$ cat src/rtl/fft_pkg.sv
// Shared definitions for the FFT stage feeder: FP32 constants, FSM encoding,
// the N=16 twiddle table and a bit-reverse helper.
package fft_pkg;

  localparam logic [31:0] FP_ONE  = 32'h3F80_0000;
  localparam logic [31:0] FP_ZERO = 32'h0000_0000;

  localparam int TW_DEPTH = 8;

  typedef enum logic [1:0] {
    ST_LOAD  = 2'd0,
    ST_FULL  = 2'd1,
    ST_ISSUE = 2'd2
  } state_e;

  // exp(-j*2*pi*i/16) for i = 0..7
  localparam logic [31:0] TW_RE [TW_DEPTH] = '{
    FP_ONE,       32'h3F6C835E, 32'h3F3504F3, 32'h3EC3EF15,
    FP_ZERO,      32'hBEC3EF15, 32'hBF3504F3, 32'hBF6C835E
  };
  localparam logic [31:0] TW_IM [TW_DEPTH] = '{
    FP_ZERO,      32'hBEC3EF15, 32'hBF3504F3, 32'hBF6C835E,
    32'hBF800000, 32'hBF6C835E, 32'hBF3504F3, 32'hBEC3EF15
  };

  // Reverses the low 'bits' bits of v; upper bits of the result are zero.
  function automatic logic [3:0] bit_rev(input logic [3:0] v, input int bits);
    logic [3:0] r;
    logic [3:0] t;
    r = '0;
    t = v;
    for (int i = 0; i < 4; i++) begin
      if (i < bits) begin
        r = {r[2:0], t[0]};
        t = t >> 1;
      end
    end
    return r;
  endfunction

endpackage

$ cat src/rtl/fft_twiddle_rom.sv
// Combinational twiddle ROM: 3-bit index into the N=16 half-circle table.
module fft_twiddle_rom
  import fft_pkg::*;
(
  input  logic [2:0]  i_idx,
  output logic [31:0] o_w_real,
  output logic [31:0] o_w_imag
);

  assign o_w_real = TW_RE[i_idx];
  assign o_w_imag = TW_IM[i_idx];

endmodule

$ cat src/rtl/fft_stage_feeder.sv
// Buffers one N-point complex FP32 block and issues the N/2 radix-2 DIT operand
// sets of one stage per command. Optional macro FFT_FEEDER_BITREV_LOAD_EN.
module fft_stage_feeder
  import fft_pkg::*;
#(
  parameter int LOG2N = 3,
  parameter int DW    = 32
) (
  input  logic             clk,
  input  logic             rst,
  input  logic             in_valid,
  output logic             in_ready,
  input  logic [DW-1:0]    in_real,
  input  logic [DW-1:0]    in_imag,
  input  logic             start,
  input  logic [1:0]       stage,
  output logic             busy,
  output logic             done,
  output logic             bf_valid,
  output logic [DW-1:0]    x_real,
  output logic [DW-1:0]    x_imag,
  output logic [DW-1:0]    y_real,
  output logic [DW-1:0]    y_imag,
  output logic [DW-1:0]    w_real,
  output logic [DW-1:0]    w_imag,
  output logic [LOG2N-1:0] idx_top,
  output logic [LOG2N-1:0] idx_bot
);

  localparam int N    = 1 << LOG2N;
  localparam int HALF = N / 2;
  localparam int AW   = LOG2N;

  state_e          r_state;
  logic [AW-1:0]   r_cnt;
  logic [AW-1:0]   r_k;
  logic [1:0]      r_stage;
  logic            r_in_ready;
  logic            r_busy;
  logic            r_done;
  logic            r_bf_valid;
  logic [DW-1:0]   r_x_re, r_x_im, r_y_re, r_y_im, r_w_re, r_w_im;
  logic [AW-1:0]   r_top, r_bot;

  logic [DW-1:0]   r_buf_re [N];
  logic [DW-1:0]   r_buf_im [N];

  logic [1:0]      w_stage;
  logic [AW-1:0]   w_k, w_span, w_j, w_top, w_bot;
  logic [2:0]      w_sh;
  logic [3:0]      w_j4;
  logic [2:0]      w_tw_idx;
  logic [31:0]     w_tw_re, w_tw_im;
  logic            w_stage_ok;
  logic            w_wr_en;
  logic [AW-1:0]   w_wr_addr;

`ifdef FFT_FEEDER_BITREV_LOAD_EN
  assign w_wr_addr = AW'(bit_rev(4'(r_cnt), LOG2N));
`else
  assign w_wr_addr = r_cnt;
`endif

  assign w_wr_en    = (r_state == ST_LOAD) && in_valid;
  assign w_stage_ok = 32'(stage) < LOG2N;

  // In FULL the first set is addressed from the command inputs so that it is
  // registered on the start edge; in ISSUE the latched stage and k take over.
  always_comb begin
    w_stage  = (r_state == ST_ISSUE) ? r_stage : stage;
    w_k      = (r_state == ST_ISSUE) ? r_k : '0;
    w_span   = AW'(1) << w_stage;
    w_j      = w_k & (w_span - AW'(1));
    w_sh     = {1'b0, w_stage} + 3'd1;
    w_top    = ((w_k >> w_stage) << w_sh) | w_j;
    w_bot    = w_top | w_span;
    w_j4     = 4'(w_j);
    w_tw_idx = 3'(w_j4 << (2'd3 - w_stage));
  end

  fft_twiddle_rom u_rom (
    .i_idx    (w_tw_idx),
    .o_w_real (w_tw_re),
    .o_w_imag (w_tw_im)
  );

  always_ff @(posedge clk) begin
    if (w_wr_en) begin
      r_buf_re[w_wr_addr] <= in_real;
      r_buf_im[w_wr_addr] <= in_imag;
    end
  end

  // state    | meaning
  // ST_LOAD  | accepting samples into the buffer, cnt = next sample number
  // ST_FULL  | block captured, waiting for a legal start command
  // ST_ISSUE | one operand set per cycle, done with the last one
  always_ff @(posedge clk) begin
    if (rst) begin
      r_state    <= ST_LOAD;
      r_cnt      <= '0;
      r_k        <= '0;
      r_stage    <= '0;
      r_in_ready <= 1'b1;
      r_busy     <= 1'b0;
      r_done     <= 1'b0;
      r_bf_valid <= 1'b0;
      r_x_re     <= '0;
      r_x_im     <= '0;
      r_y_re     <= '0;
      r_y_im     <= '0;
      r_w_re     <= '0;
      r_w_im     <= '0;
      r_top      <= '0;
      r_bot      <= '0;
    end else begin
      r_done <= 1'b0;
      case (r_state)
        ST_LOAD: begin
          if (in_valid) begin
            if (r_cnt == AW'(N - 1)) begin
              r_cnt      <= '0;
              r_state    <= ST_FULL;
              r_in_ready <= 1'b0;
            end else begin
              r_cnt <= r_cnt + AW'(1);
            end
          end
        end
        ST_FULL: begin
          if (start && w_stage_ok) begin
            r_state    <= ST_ISSUE;
            r_stage    <= stage;
            r_k        <= AW'(1);
            r_busy     <= 1'b1;
            r_bf_valid <= 1'b1;
            r_done     <= (HALF == 1);
            r_x_re     <= r_buf_re[w_top];
            r_x_im     <= r_buf_im[w_top];
            r_y_re     <= r_buf_re[w_bot];
            r_y_im     <= r_buf_im[w_bot];
            r_w_re     <= w_tw_re;
            r_w_im     <= w_tw_im;
            r_top      <= w_top;
            r_bot      <= w_bot;
          end
        end
        ST_ISSUE: begin
          // r_done marks that the set now on the outputs is the last one
          if (r_done) begin
            r_state    <= ST_LOAD;
            r_busy     <= 1'b0;
            r_bf_valid <= 1'b0;
            r_in_ready <= 1'b1;
          end else begin
            r_k        <= r_k + AW'(1);
            r_done     <= (r_k == AW'(HALF - 1));
            r_x_re     <= r_buf_re[w_top];
            r_x_im     <= r_buf_im[w_top];
            r_y_re     <= r_buf_re[w_bot];
            r_y_im     <= r_buf_im[w_bot];
            r_w_re     <= w_tw_re;
            r_w_im     <= w_tw_im;
            r_top      <= w_top;
            r_bot      <= w_bot;
          end
        end
        default: begin
          r_state    <= ST_LOAD;
          r_cnt      <= '0;
          r_in_ready <= 1'b1;
          r_busy     <= 1'b0;
          r_bf_valid <= 1'b0;
        end
      endcase
    end
  end

  assign in_ready = r_in_ready;
  assign busy     = r_busy;
  assign done     = r_done;
  assign bf_valid = r_bf_valid;
  assign x_real   = r_x_re;
  assign x_imag   = r_x_im;
  assign y_real   = r_y_re;
  assign y_imag   = r_y_im;
  assign w_real   = r_w_re;
  assign w_imag   = r_w_im;
  assign idx_top  = r_top;
  assign idx_bot  = r_bot;

endmodule

$ cat config.mk
export PLATFORM = ihp-sg13g2
export DESIGN_NAME = fft_stage_feeder
export DESIGN_NICKNAME = d
export VERILOG_FILES = /design/src/rtl/fft_pkg.sv /design/src/rtl/fft_twiddle_rom.sv /design/src/rtl/fft_stage_feeder.sv
export SDC_FILE = /design/constraint.sdc
export NUM_CORES = 1
export LEC_CHECK = 0
export BUFFER_PORTS_ARGS = -buffer_cell sg13g2_buf_2
export CAP_MARGIN = 20
export CORE_MARGIN = 20
export CORE_UTILIZATION = 60
export CTS_CLUSTER_SIZE = 4
export DETAILED_ROUTE_END_ITERATION = 8
export HOLD_SLACK_MARGIN = 0.05
export PLACE_DENSITY = 0.87
export SYNTH_ARGS = -nofsm -noshare
export SYNTH_HDL_FRONTEND = slang
export SYNTH_SLANG_ARGS = --single-unit
$ cat constraint.sdc
create_clock -name clk -period 1.55 [get_ports clk]
set_input_delay 0 -clock clk [delete_from_list [all_inputs] [get_ports clk]]
set_output_delay 0 -clock clk [all_outputs]
set_load 0.02 [all_outputs]
==> results of run 1 <==
[power by group]
part	switching (W)	internal, W
Clock	0.00853	0.0212
Sequential	0.00186	0.0266
Combinational	0.00261	0.00287
[timing repair]
action / CTS / global route
pin swaps: 23 / 133
endpoints found under the hold margin: 526 / 0
setup endpoints to repair: 303 / 452
setup buffers: 22 / 86
hold buffers: 69 / 0
gates resized for setup: 66 / 345
[worst min-delay path: cells and delay by family]
family,cells,cell delay [ns]
buffers and inverters,2,0.46
multiplexers,1,0.11
[logic make-up (layout without fill, tap and decap cells)]
group | count (synthesis) | in the layout | share of synthesized area
buffers and inverters | 386 | 1128 | 0.07425
DFF | 673 | 673 | 0.5109
xor gates and xnor gates | 2 | 2 | 0.0004498
other | 2 | 677 | 0.0002249
AOI/OAI and AO/OA | 447 | 447 | 0.06632
and+or+nand+nor | 623 | 623 | 0.08460
muxes | 858 | 858 | 0.2633
[area by class of cell]
class,count,share of cell area
inverters,8,0.0005977
clock inverters,2,0.0001443
clock buffers,227,0.1170
tie cells,677,0.05582
flip-flops and latches,673,0.3747
repair buffers,891,0.1385
multi-input cells,1930,0.3133
[path summary, 6_finish.rpt]
kind | from | end | slack (ns) | depth (start not counted)
hold / removal | in_real[6] | r_buf_re[0][6]$_DFFE_PP_ | 0.22 | 3
hold reg to reg | w_imag[23]$_SDFFE_PP0P_ | w_imag[23]$_SDFFE_PP0P_ | 0.32 | 1
setup / recovery | r_state[0]$_SDFFE_PP0P_ | y_imag[17]$_SDFFE_PP0P_ | -0.30 | 11
setup reg to reg | r_state[0]$_SDFFE_PP0P_ | y_imag[17]$_SDFFE_PP0P_ | -0.30 | 11
[per-stage QoR]
step	std cells	setup TNS, ns	util	hold slack, ns	area, sq um
global placement	4009	-0.2496	0.6858	0.2523	72980
CTS	4330	-0.0001326	0.7981	0.1528	84930
floorplan	3666	0	-	0.1596	69440
finish	4408	-12.91	0.8272	0.2196	88030
global route	4408	-15.32	0.8272	0.1202	88030
detailed placement	4011	-4.311	0.6859	0.2559	72990
[cells in the final DEF, fill, tap and decap left out, types with 3 or more instances in the layout]
master | synthesis | layout
nor2b_2 | 3 | 13
dfrbpq_1 | 673 | 667
nand3b_1 | 8 | 8
nor3_1 | 46 | 15
a22oi_1 | 108 | 108
mux2_1 | 784 | 784
or2_1 | 5 | 4
mux2_2 | 3 | 3
dlygate4sd3_1 | 0 | 69
buf_2 | 106 | 366
tielo | 1 | 4
nor3_2 | 2 | 33
inv_1 | 5 | 4
buf_4 | 44 | 83
o21ai_1 | 134 | 134
a21o_1 | 3 | 3
nor2_1 | 91 | 59
nand2_1 | 272 | 252
buf_8 | 65 | 139
and2_2 | 1 | 3
nand2b_2 | 1 | 3
a21oi_2 | 2 | 45
inv_2 | 3 | 6
nor2_2 | 21 | 53
dfrbpq_2 | 0 | 6
nand2_2 | 2 | 22
a21oi_1 | 198 | 155
tiehi | 1 | 673
and2_1 | 11 | 9
buf_16 | 11 | 268
nor2b_1 | 41 | 31
nor4_2 | 24 | 35
nand2b_1 | 7 | 5
nand4_1 | 7 | 7
mux4_1 | 71 | 71
buf_1 | 151 | 193
nand3_1 | 63 | 63
[flip-flops by register name, indices dropped and copies added (netlist names)]
signal and count:
r_cnt 3, w_real 4, bf_valid 1, idx_top 3, r_buf_re 256, r_stage 2
w_imag 10, x_imag 32, y_imag 32, x_real 32, idx_bot 3, done 1
r_buf_im 256, r_k 3, r_state 2, y_real 32, in_ready 1
[per-layer routing]
layer / up-vias / share of wire
Metal2: 16750 / 0.44
Metal3: 4377 / 0.36
Metal5: - / 0.0043
Metal4: 193 / 0.20
Metal1: 13420 / -
==> results.sh, run 1 <==
export IMPL_design_core_area_sq_um=106400
export IMPL_synth_top_area_share=0.5109
export IMPL_cts_root_buf="buf_16"
export IMPL_grt_antenna_before_repair=0
export IMPL_worstSetupStartpointType="register"
export IMPL_synth_common_cells="mux2_1 (784), dfrbpq_1 (673), nand2_1 (272), a21oi_1 (198), buf_1 (151)"
export IMPL_dieArea_sq_um=135400
export IMPL_synthTopCellsByArea="dfrbpq_1 (51%), mux2_1 (22%), mux4_1 (4.2%)"
export IMPL_nWellTaps=0
export IMPL_netlist_area_sq_um=64540
export IMPL_cp_data_required_time_ns=1.80
export IMPL_detail_route_wl_per_cell_um=51.53
export IMPL_worst_slack_ns=-0.3029
export IMPL_hp_class="input port to register"
export IMPL_route_metal4_wl_mm=45.70
export IMPL_postRouteWirelength_mm=227.1
export IMPL_drc=0
export IMPL_ys_seq_elements=673
export IMPL_power_density_nw_per_um2=724.2
export IMPL_grtUsagemetal2=0.4745
export IMPL_grt_busiest_layer="Metal2"
export IMPL_clk_pin_slew_worst_paths_ns=0.02
export IMPL_fillers=2689
export IMPL_clock_latency_ns=0.43
export IMPL_pin_count=272
export IMPL_slew_violations=0
export IMPL_drv_fanout=1
export IMPL_area_growth_pct=36.40
export IMPL_clockBufferDepth=4
export IMPL_crit_type="register to register"
export IMPL_cts_sinks=673
export IMPL_cp_end_kind="register"
export IMPL_finalSetupViolations=152
export IMPL_drt_pass1_iter_count=5
export IMPL_synth_top_cell_by_area="dfrbpq_1"
export IMPL_htree_levels=5
export IMPL_cap_violations=0
export IMPL_synth_cells=2991
export IMPL_syn_avg_cell_area_sq_um=21.58
export IMPL_gp_congestion=0.5486
export IMPL_grt_max_degree=17
export IMPL_yosys_cell_types_count=42
export IMPL_cts_tree="built"
export IMPL_vias=34740
export IMPL_grt_pass1_vias=31080
export IMPL_synth_warnings=1
export IMPL_dp_hpwl_mm=104.9
export IMPL_port_buffers=267
export IMPL_grt_setup_unrepaired="true"
export IMPL_grt_pass1_wl_mm=279.0
export IMPL_grt_total_usage=0.1824
export IMPL_final_nets=4469
export IMPL_slowest_stage="dfrbpq_2"
export IMPL_dieWidth_um=368.0
export IMPL_numCtsBuffers=218
export IMPL_fin_crit_sh=1.195
export IMPL_path_cells="buf_2, nor2b_2, nand3_1, buf_1, buf_2, nand2_2, buf_8, buf_8, mux2_1, a22oi_1, nand3_1"
export IMPL_violations="fanout limit, setup timing"
export IMPL_fin_skew_ns=0.02689
export IMPL_start_util=0.6065
export IMPL_ir_worst_vdd_mv=49.15
export IMPL_slew_headroom=0.8753
export IMPL_detail_route_antenna_nets=0
export IMPL_cp_num_buf_inv=5
export IMPL_min_period_ns=1.853
export IMPL_ys_seq_area_frac=0.5109
export IMPL_wl_metal2_mm=99.62
export IMPL_leakage_nw=2241
export IMPL_multi_input_area_sq_um=27580
export IMPL_finalHoldViolCount=0
export IMPL_synth_ff_type="dfrbpq_1"
export IMPL_diodes=0
export IMPL_p_total_w=0.06375
export IMPL_fmax_mhz=539.7
export IMPL_outcome="complete, but fails checks"
export IMPL_drt_initial_drc_count=4927
export IMPL_grt_ovfl_total=0
export IMPL_arrival_ns=2.11
export IMPL_grtUsagemetal3=0.2373
export IMPL_num_rows=86
export IMPL_regArea_sq_um=32980
export IMPL_drive_gt1_frac=0.2450
export IMPL_cp_max_fo=8
export IMPL_metal4_usage=0.04738
export IMPL_synth_most_common_cell="mux2_1"
export IMPL_dp_slack_ns=-0.1878
export IMPL_vias_per_cell=7.882
export IMPL_tightest_slew_ns=0.3127
export IMPL_metal3WireLength_mm=80.85
export IMPL_slowest_delay_ns=0.20
export IMPL_critical_path_top_delay_family="simple AND/OR/NAND/NOR gates"
export IMPL_die_y_um=368.0
Note: power is estimated with default switching activity, not from simulation.
==> run 2, diff against run 1 <==
BUFFER_PORTS_ARGS = -buffer_cell sg13g2_buf_4   (was -buffer_cell sg13g2_buf_2)
==> results.sh, run 2 (synthesis gave the netlist of run 1 again) <==
export IMPL_crit_type="register to register"
export IMPL_detail_route_wl_per_cell_um=51.15
export IMPL_hold_path_end="r_buf_re[6][6]$_DFFE_PP_"
export IMPL_final_nets=4438
export IMPL_clk_pin_slew_worst_paths_ns=0.02
export IMPL_drt_pass1_iter_count=5
export IMPL_cp_end_kind="register"
export IMPL_drc=0
export IMPL_violations="fanout limit, setup timing"
export IMPL_slowest_stage="dfrbpq_2"
export IMPL_diodes=0
export IMPL_cp_max_fo=8
export IMPL_pin_count=272
export IMPL_slowest_delay_ns=0.24
export IMPL_fmax_mhz=547.1
export IMPL_finalSetupViolations=179
export IMPL_port_buffers=267
export IMPL_grt_setup_unrepaired="true"
export IMPL_slew_violations=0
export IMPL_gp_congestion=0.5454
export IMPL_postRouteWirelength_mm=223.9
export IMPL_reg2reg_depth=11
export IMPL_arrival_ns=2.08
export IMPL_final_common_cell="mux2_1"
export IMPL_cp_num_buf_inv=5
export IMPL_cts_tree="built"
export IMPL_grt_ovfl_total=0
export IMPL_vias=34430
export IMPL_dp_slack_ns=-0.2239
export IMPL_start_util=0.6065
export IMPL_drive_gt1_frac=0.2371
export IMPL_finalHoldViolCount=0
export IMPL_critical_path_top_delay_family="buffers and inverters"
export IMPL_cap_violations=0
export IMPL_grt_total_usage=0.1758
export IMPL_dp_hpwl_mm=106.0
export IMPL_slew_headroom=0.8285
export IMPL_clock_latency_ns=0.42
export IMPL_regToRegEndpoint="x_imag[0]$_SDFFE_PP0P_"
export IMPL_place_area_sq_um=74170
export IMPL_leakage_nw=2220
export IMPL_dieWidth_um=368.0
export IMPL_design_core_area_sq_um=106400
export IMPL_regToRegSetupSlack_ns=-0.28
export IMPL_cts_sinks=673
export IMPL_grt_pass1_wl_mm=271.1
export IMPL_finalNonFillerCells=4377
export IMPL_min_period_ns=1.828
export IMPL_worstSetupStartpointType="register"
export IMPL_final_cell_mix="mux2_1 (783), tiehi (673), dfrbpq_1 (666), buf_4 (330), buf_16 (261)"
export IMPL_outcome="complete, but fails checks"
export IMPL_ir_worst_vdd_mv=18.73
export IMPL_path_depth=11
export IMPL_numCtsBuffers=218
export IMPL_final_area_sq_um=88720
export IMPL_nWellTaps=0
export IMPL_fin_skew_ns=0.02744
export IMPL_grt_antenna_before_repair=1
export IMPL_drt_initial_drc_count=4646
export IMPL_dp_cells=3982
export IMPL_num_rows=86
export IMPL_cp_data_required_time_ns=1.80
export IMPL_worst_slack_ns=-0.2779
export IMPL_tightest_slew_ns=0.4301
export IMPL_cts_root_buf="buf_16"
export IMPL_rr_startpoint="r_stage[1]$_SDFFE_PP0P_"
export IMPL_hp_class="input port to register"
export IMPL_clockBufferDepth=4
export IMPL_htree_levels=5
export IMPL_power_density_nw_per_um2=719.7
export IMPL_grt_pass1_vias=30680
export IMPL_drv_fanout=1
export IMPL_path_cells="buf_1, and3_2, o21ai_1, buf_2, buf_8, buf_4, buf_1, nand2_1, a21oi_1, nor3_1, a21oi_1"
export IMPL_top_regs="r_buf_im x256, r_buf_re x256"
export IMPL_grt_max_degree=17
export IMPL_area_growth_pct=37.46
export IMPL_fin_crit_sh=1.179
export IMPL_dieArea_sq_um=135400
export IMPL_detail_route_antenna_nets=0
export IMPL_whs_ns=0.1915
export IMPL_vias_per_cell=7.867
export IMPL_hold_depth=3
export IMPL_min_delay_start="in_real[6]"
export IMPL_die_y_um=368.0
-- run 2: final cells by class --
| cell class | count | area [sq um] |
|---|---|---|
| Sequential cell | 673 | 32980 |
| Multi-Input combinational cell | 1930 | 27390 |
| Fill cell | 2650 | 17700 |
| Timing Repair Buffer | 860 | 13070 |
| Clock buffer | 227 | 10300 |
| Tie cell | 677 | 4913 |
| Inverter | 8 | 50.80 |
| Clock inverter | 2 | 12.70 |
-- run 2: worst max-delay path by stage --
stage                                       start                         to  slack (ns)
after floorplan           r_stage[1]$_SDFFE_PP0P_    y_real[10]$_SDFFE_PP0P_        0.15
after global placement    r_stage[1]$_SDFFE_PP0P_    x_real[25]$_SDFFE_PP0P_       -0.02
after detailed placement  r_state[0]$_SDFFE_PP0P_  r_buf_re[5][10]$_DFFE_PP_       -0.22
after CTS                 r_state[0]$_SDFFE_PP0P_  r_buf_re[4][20]$_DFFE_PP_       -0.03
after global routing      r_stage[1]$_SDFFE_PP0P_     x_imag[0]$_SDFFE_PP0P_       -0.29
final                     r_stage[1]$_SDFFE_PP0P_     x_imag[0]$_SDFFE_PP0P_       -0.28
-- run 2: worst reg2reg max path, stage delays in order, from the launching register on --
cell	delay (ns)
dfrbpq_2	0.24
buf_1	0.13
and3_2	0.19
o21ai_1	0.07
buf_2	0.11
buf_8	0.11
buf_4	0.12
buf_1	0.12
nand2_1	0.07
a21oi_1	0.10
nor3_1	0.22
a21oi_1	0.19
-- run 2: metrics by stage --
step                  util  setup TNS [ns]  total power (W)
finish              0.8336          -11.41          0.06385
CTS                 0.8061         -0.3504          0.06157
floorplan                -               0          0.03109
global route        0.8336          -17.56          0.06458
global placement    0.6969         -0.2145          0.03203
detailed placement  0.6969          -4.784          0.03226
-- run 2: per-layer routing --
metal	routed length (um)	global-route usage	vias to the layer above	share of wire
Metal5	1528	0.0007739	-	0.0068
Metal1	-	-	13360	-
Metal3	80420	0.2407	4159	0.36
Metal2	100100	0.4484	16710	0.45
Metal4	41890	0.03880	201	0.19
-- run 2: power breakdown --
part / switching [W] / total (W) / internal (W)
Combinational: 0.00257 / 0.00552 / 0.00294
Clock: 0.00859 / 0.0298 / 0.0212
Sequential: 0.00186 / 0.0285 / 0.0266
Total: 0.0130 / 0.0638 / 0.0508
-- run 2: what timing repair did --
item	in CTS	in global routing
hold buffers	70	1
setup buffers	7	93
pin swaps	11	93
endpoints found under the setup margin	229	464
resized for setup	29	312
endpoints found under the hold margin	533	1
==> run 3, diff against run 2 <==
CELL_PAD_IN_SITES_DETAIL_PLACEMENT = 0   (was default)
CELL_PAD_IN_SITES_GLOBAL_PLACEMENT = 1   (was default)
CORE_UTILIZATION = 51   (was 60)
==> results.sh, run 3 (synthesis gave the netlist of run 1 again) <==
export IMPL_detail_route_wl_per_cell_um=33.48
export IMPL_cts_root_buf="buf_16"
export IMPL_crit_type="register to register"
export IMPL_fmax_mhz=659.9
export IMPL_worst_slack_ns=0.03462
export IMPL_finalNonFillerCells=4343
export IMPL_path_cells="nor2b_2, buf_2, nand3_1, and2_2, buf_16, nand3_1, buf_4, buf_16, buf_16, buf_1, nor2_2, nor4_2"
export IMPL_cp_end_kind="register"
export IMPL_topRoutingLayerUsed="Metal5"
export IMPL_dieArea_sq_um=156600
export IMPL_drive_gt1_frac=0.2038
export IMPL_slowest_delay_ns=0.20
export IMPL_dieWidth_um=395.7
export IMPL_top_regs="r_buf_im x256, r_buf_re x256"
export IMPL_rr_startpoint="r_state[1]$_SDFFE_PP0P_"
export IMPL_reg2reg_depth=12
export IMPL_metal3WireLength_mm=66.20
export IMPL_cts_sinks=673
export IMPL_grt_setup_unrepaired="true"
export IMPL_final_common_cell="mux2_1"
export IMPL_finalSetupViolations=0
export IMPL_grt_pass1_wl_mm=214.2
export IMPL_cpMostUsedCell="buf_16"
export IMPL_num_rows=93
export IMPL_multi_input_area_sq_um=26920
export IMPL_drt_initial_drc_count=1401
export IMPL_grt_antenna_before_repair=0
export IMPL_whs_ns=0.1395
export IMPL_min_period_ns=1.515
export IMPL_drc=0
export IMPL_design_core_area_sq_um=124900
export IMPL_drt_pass1_iter_count=5
export IMPL_dp_hpwl_mm=105.5
export IMPL_route_metal4_wl_mm=4.802
export IMPL_cts_tree="built"
export IMPL_grt_total_usage=0.1183
export IMPL_slowest_stage="dfrbpq_2"
export IMPL_regToRegEndpoint="y_real[10]$_SDFFE_PP0P_"
export IMPL_dp_slack_ns=-0.08255
export IMPL_detail_route_antenna_nets=0
export IMPL_finalHoldViolCount=0
export IMPL_regArea_sq_um=32980
export IMPL_cap_violations=0
export IMPL_pin_count=272
export IMPL_cp_max_fo=8
export IMPL_grt_ovfl_total=0
export IMPL_drv_fanout=1
export IMPL_fin_skew_ns=0.01778
export IMPL_grt_max_degree=17
export IMPL_clock_latency_ns=0.41
export IMPL_port_buffers=267
export IMPL_diodes=0
export IMPL_fin_crit_sh=0.9777
export IMPL_final_nets=4404
export IMPL_clk_pin_slew_worst_paths_ns=0.02
export IMPL_grt_pass1_vias=27360
export IMPL_clockBufferDepth=4
export IMPL_worstSetupStartpointType="register"
export IMPL_vias_per_cell=6.045
export IMPL_nWellTaps=0
export IMPL_cp_startpoint="r_state[1]$_SDFFE_PP0P_"
export IMPL_vias=26250
export IMPL_die_y_um=395.7
export IMPL_fillers=5185
export IMPL_slew_violations=0
export IMPL_dp_cells=4010
export IMPL_start_util=0.5169
export IMPL_wl_metal2_mm=74.36
export IMPL_cp_data_required_time_ns=1.82
export IMPL_area_growth_pct=34.30
export IMPL_fin_tns_setup_ns=0
export IMPL_violations="fanout limit"
export IMPL_leakage_nw=3256
export IMPL_final_cell_mix="mux2_1 (784), tiehi (673), dfrbpq_1 (667), buf_4 (348), nand2_1 (269)"
export IMPL_gp_congestion=0.4918
export IMPL_crit_end="y_real[10]$_SDFFE_PP0P_"
export IMPL_hp_class="input port to register"
export IMPL_htree_levels=5
export IMPL_regToRegSetupSlack_ns=0.03
export IMPL_arrival_ns=1.79
export IMPL_outcome="complete, but fails checks"
export IMPL_tightest_slew_ns=0.3894
export IMPL_numCtsBuffers=218
export IMPL_postRouteWirelength_mm=145.4
export IMPL_power_density_nw_per_um2=705.4
export IMPL_p_total_w=0.06114
export IMPL_ir_worst_vdd_mv=14.68
export IMPL_slew_headroom=0.8447
[run 3: changes by cell type in the layout (fill, tap and decap cells not counted), sizes merged]
cell,before,now
dlygate4sd3,71,72
buf,1016,981
[run 3: per-stage QoR]
stage | instance area, sq um | util
after global placement | 74420 | 0.5960
after global routing | 86680 | 0.6941
final | 86680 | 0.6941
after detailed placement | 74420 | 0.5960
after floorplan | 69440 | -
after CTS | 86010 | 0.6888
[run 3: power breakdown]
group	total, W	internal, W	switching [W]
clock	0.0287	0.0212	0.00752
sequential	0.0280	0.0266	0.00133
combinational	0.00444	0.00281	0.00163
[run 3: worst min path at each step]
| stage | endpoint | cells past startpoint | slack [ns] | from |
|---|---|---|---|---|
| floorplan | r_state[0]$_SDFFE_PP0P_ | 3 | 0.16 | start |
| global route | r_buf_re[6][13]$_DFFE_PP_ | 6 | 0.08 | in_valid |
| finish | r_buf_re[6][13]$_DFFE_PP_ | 6 | 0.14 | in_valid |
| CTS | r_buf_im[0][7]$_DFFE_PP_ | 2 | -0.24 | in_imag[7] |
| global placement | r_buf_re[5][19]$_DFFE_PP_ | 2 | 0.22 | in_real[19] |
| detailed placement | r_buf_re[6][19]$_DFFE_PP_ | 2 | 0.22 | in_real[19] |
[run 3: critical path: cells and delay by family, from the launching register on]
family | cells | cell delay [ns]
buffers and inverters | 6 | 0.53
DFF | 1 | 0.20
and+or+nand+nor | 6 | 0.63
[run 3: cell type report]
type / count / share of cell area
Sequential cell: 673 / 0.3805
Multi-Input combinational cell: 1930 / 0.3106
Timing Repair Buffer: 826 / 0.1326
Clock buffer: 227 / 0.1188
Tie cell: 677 / 0.05669
Inverter: 8 / 0.0006071
Clock inverter: 2 / 0.0001465
[run 3: repair_timing]
item,4_1_cts,5_1_grt
pin swaps,2,16
endpoints found under the setup margin,44,198
endpoints found under the hold margin,520,8
setup buffers,9,23
gates resized for setup,13,54
hold buffers,71,1
[run 3: routing by layer]
layer	GRT usage	vias to the layer above
Metal5	0	-
Metal4	0.003120	8
Metal3	0.1962	676
Metal2	0.2819	12270
Metal1	-	13300
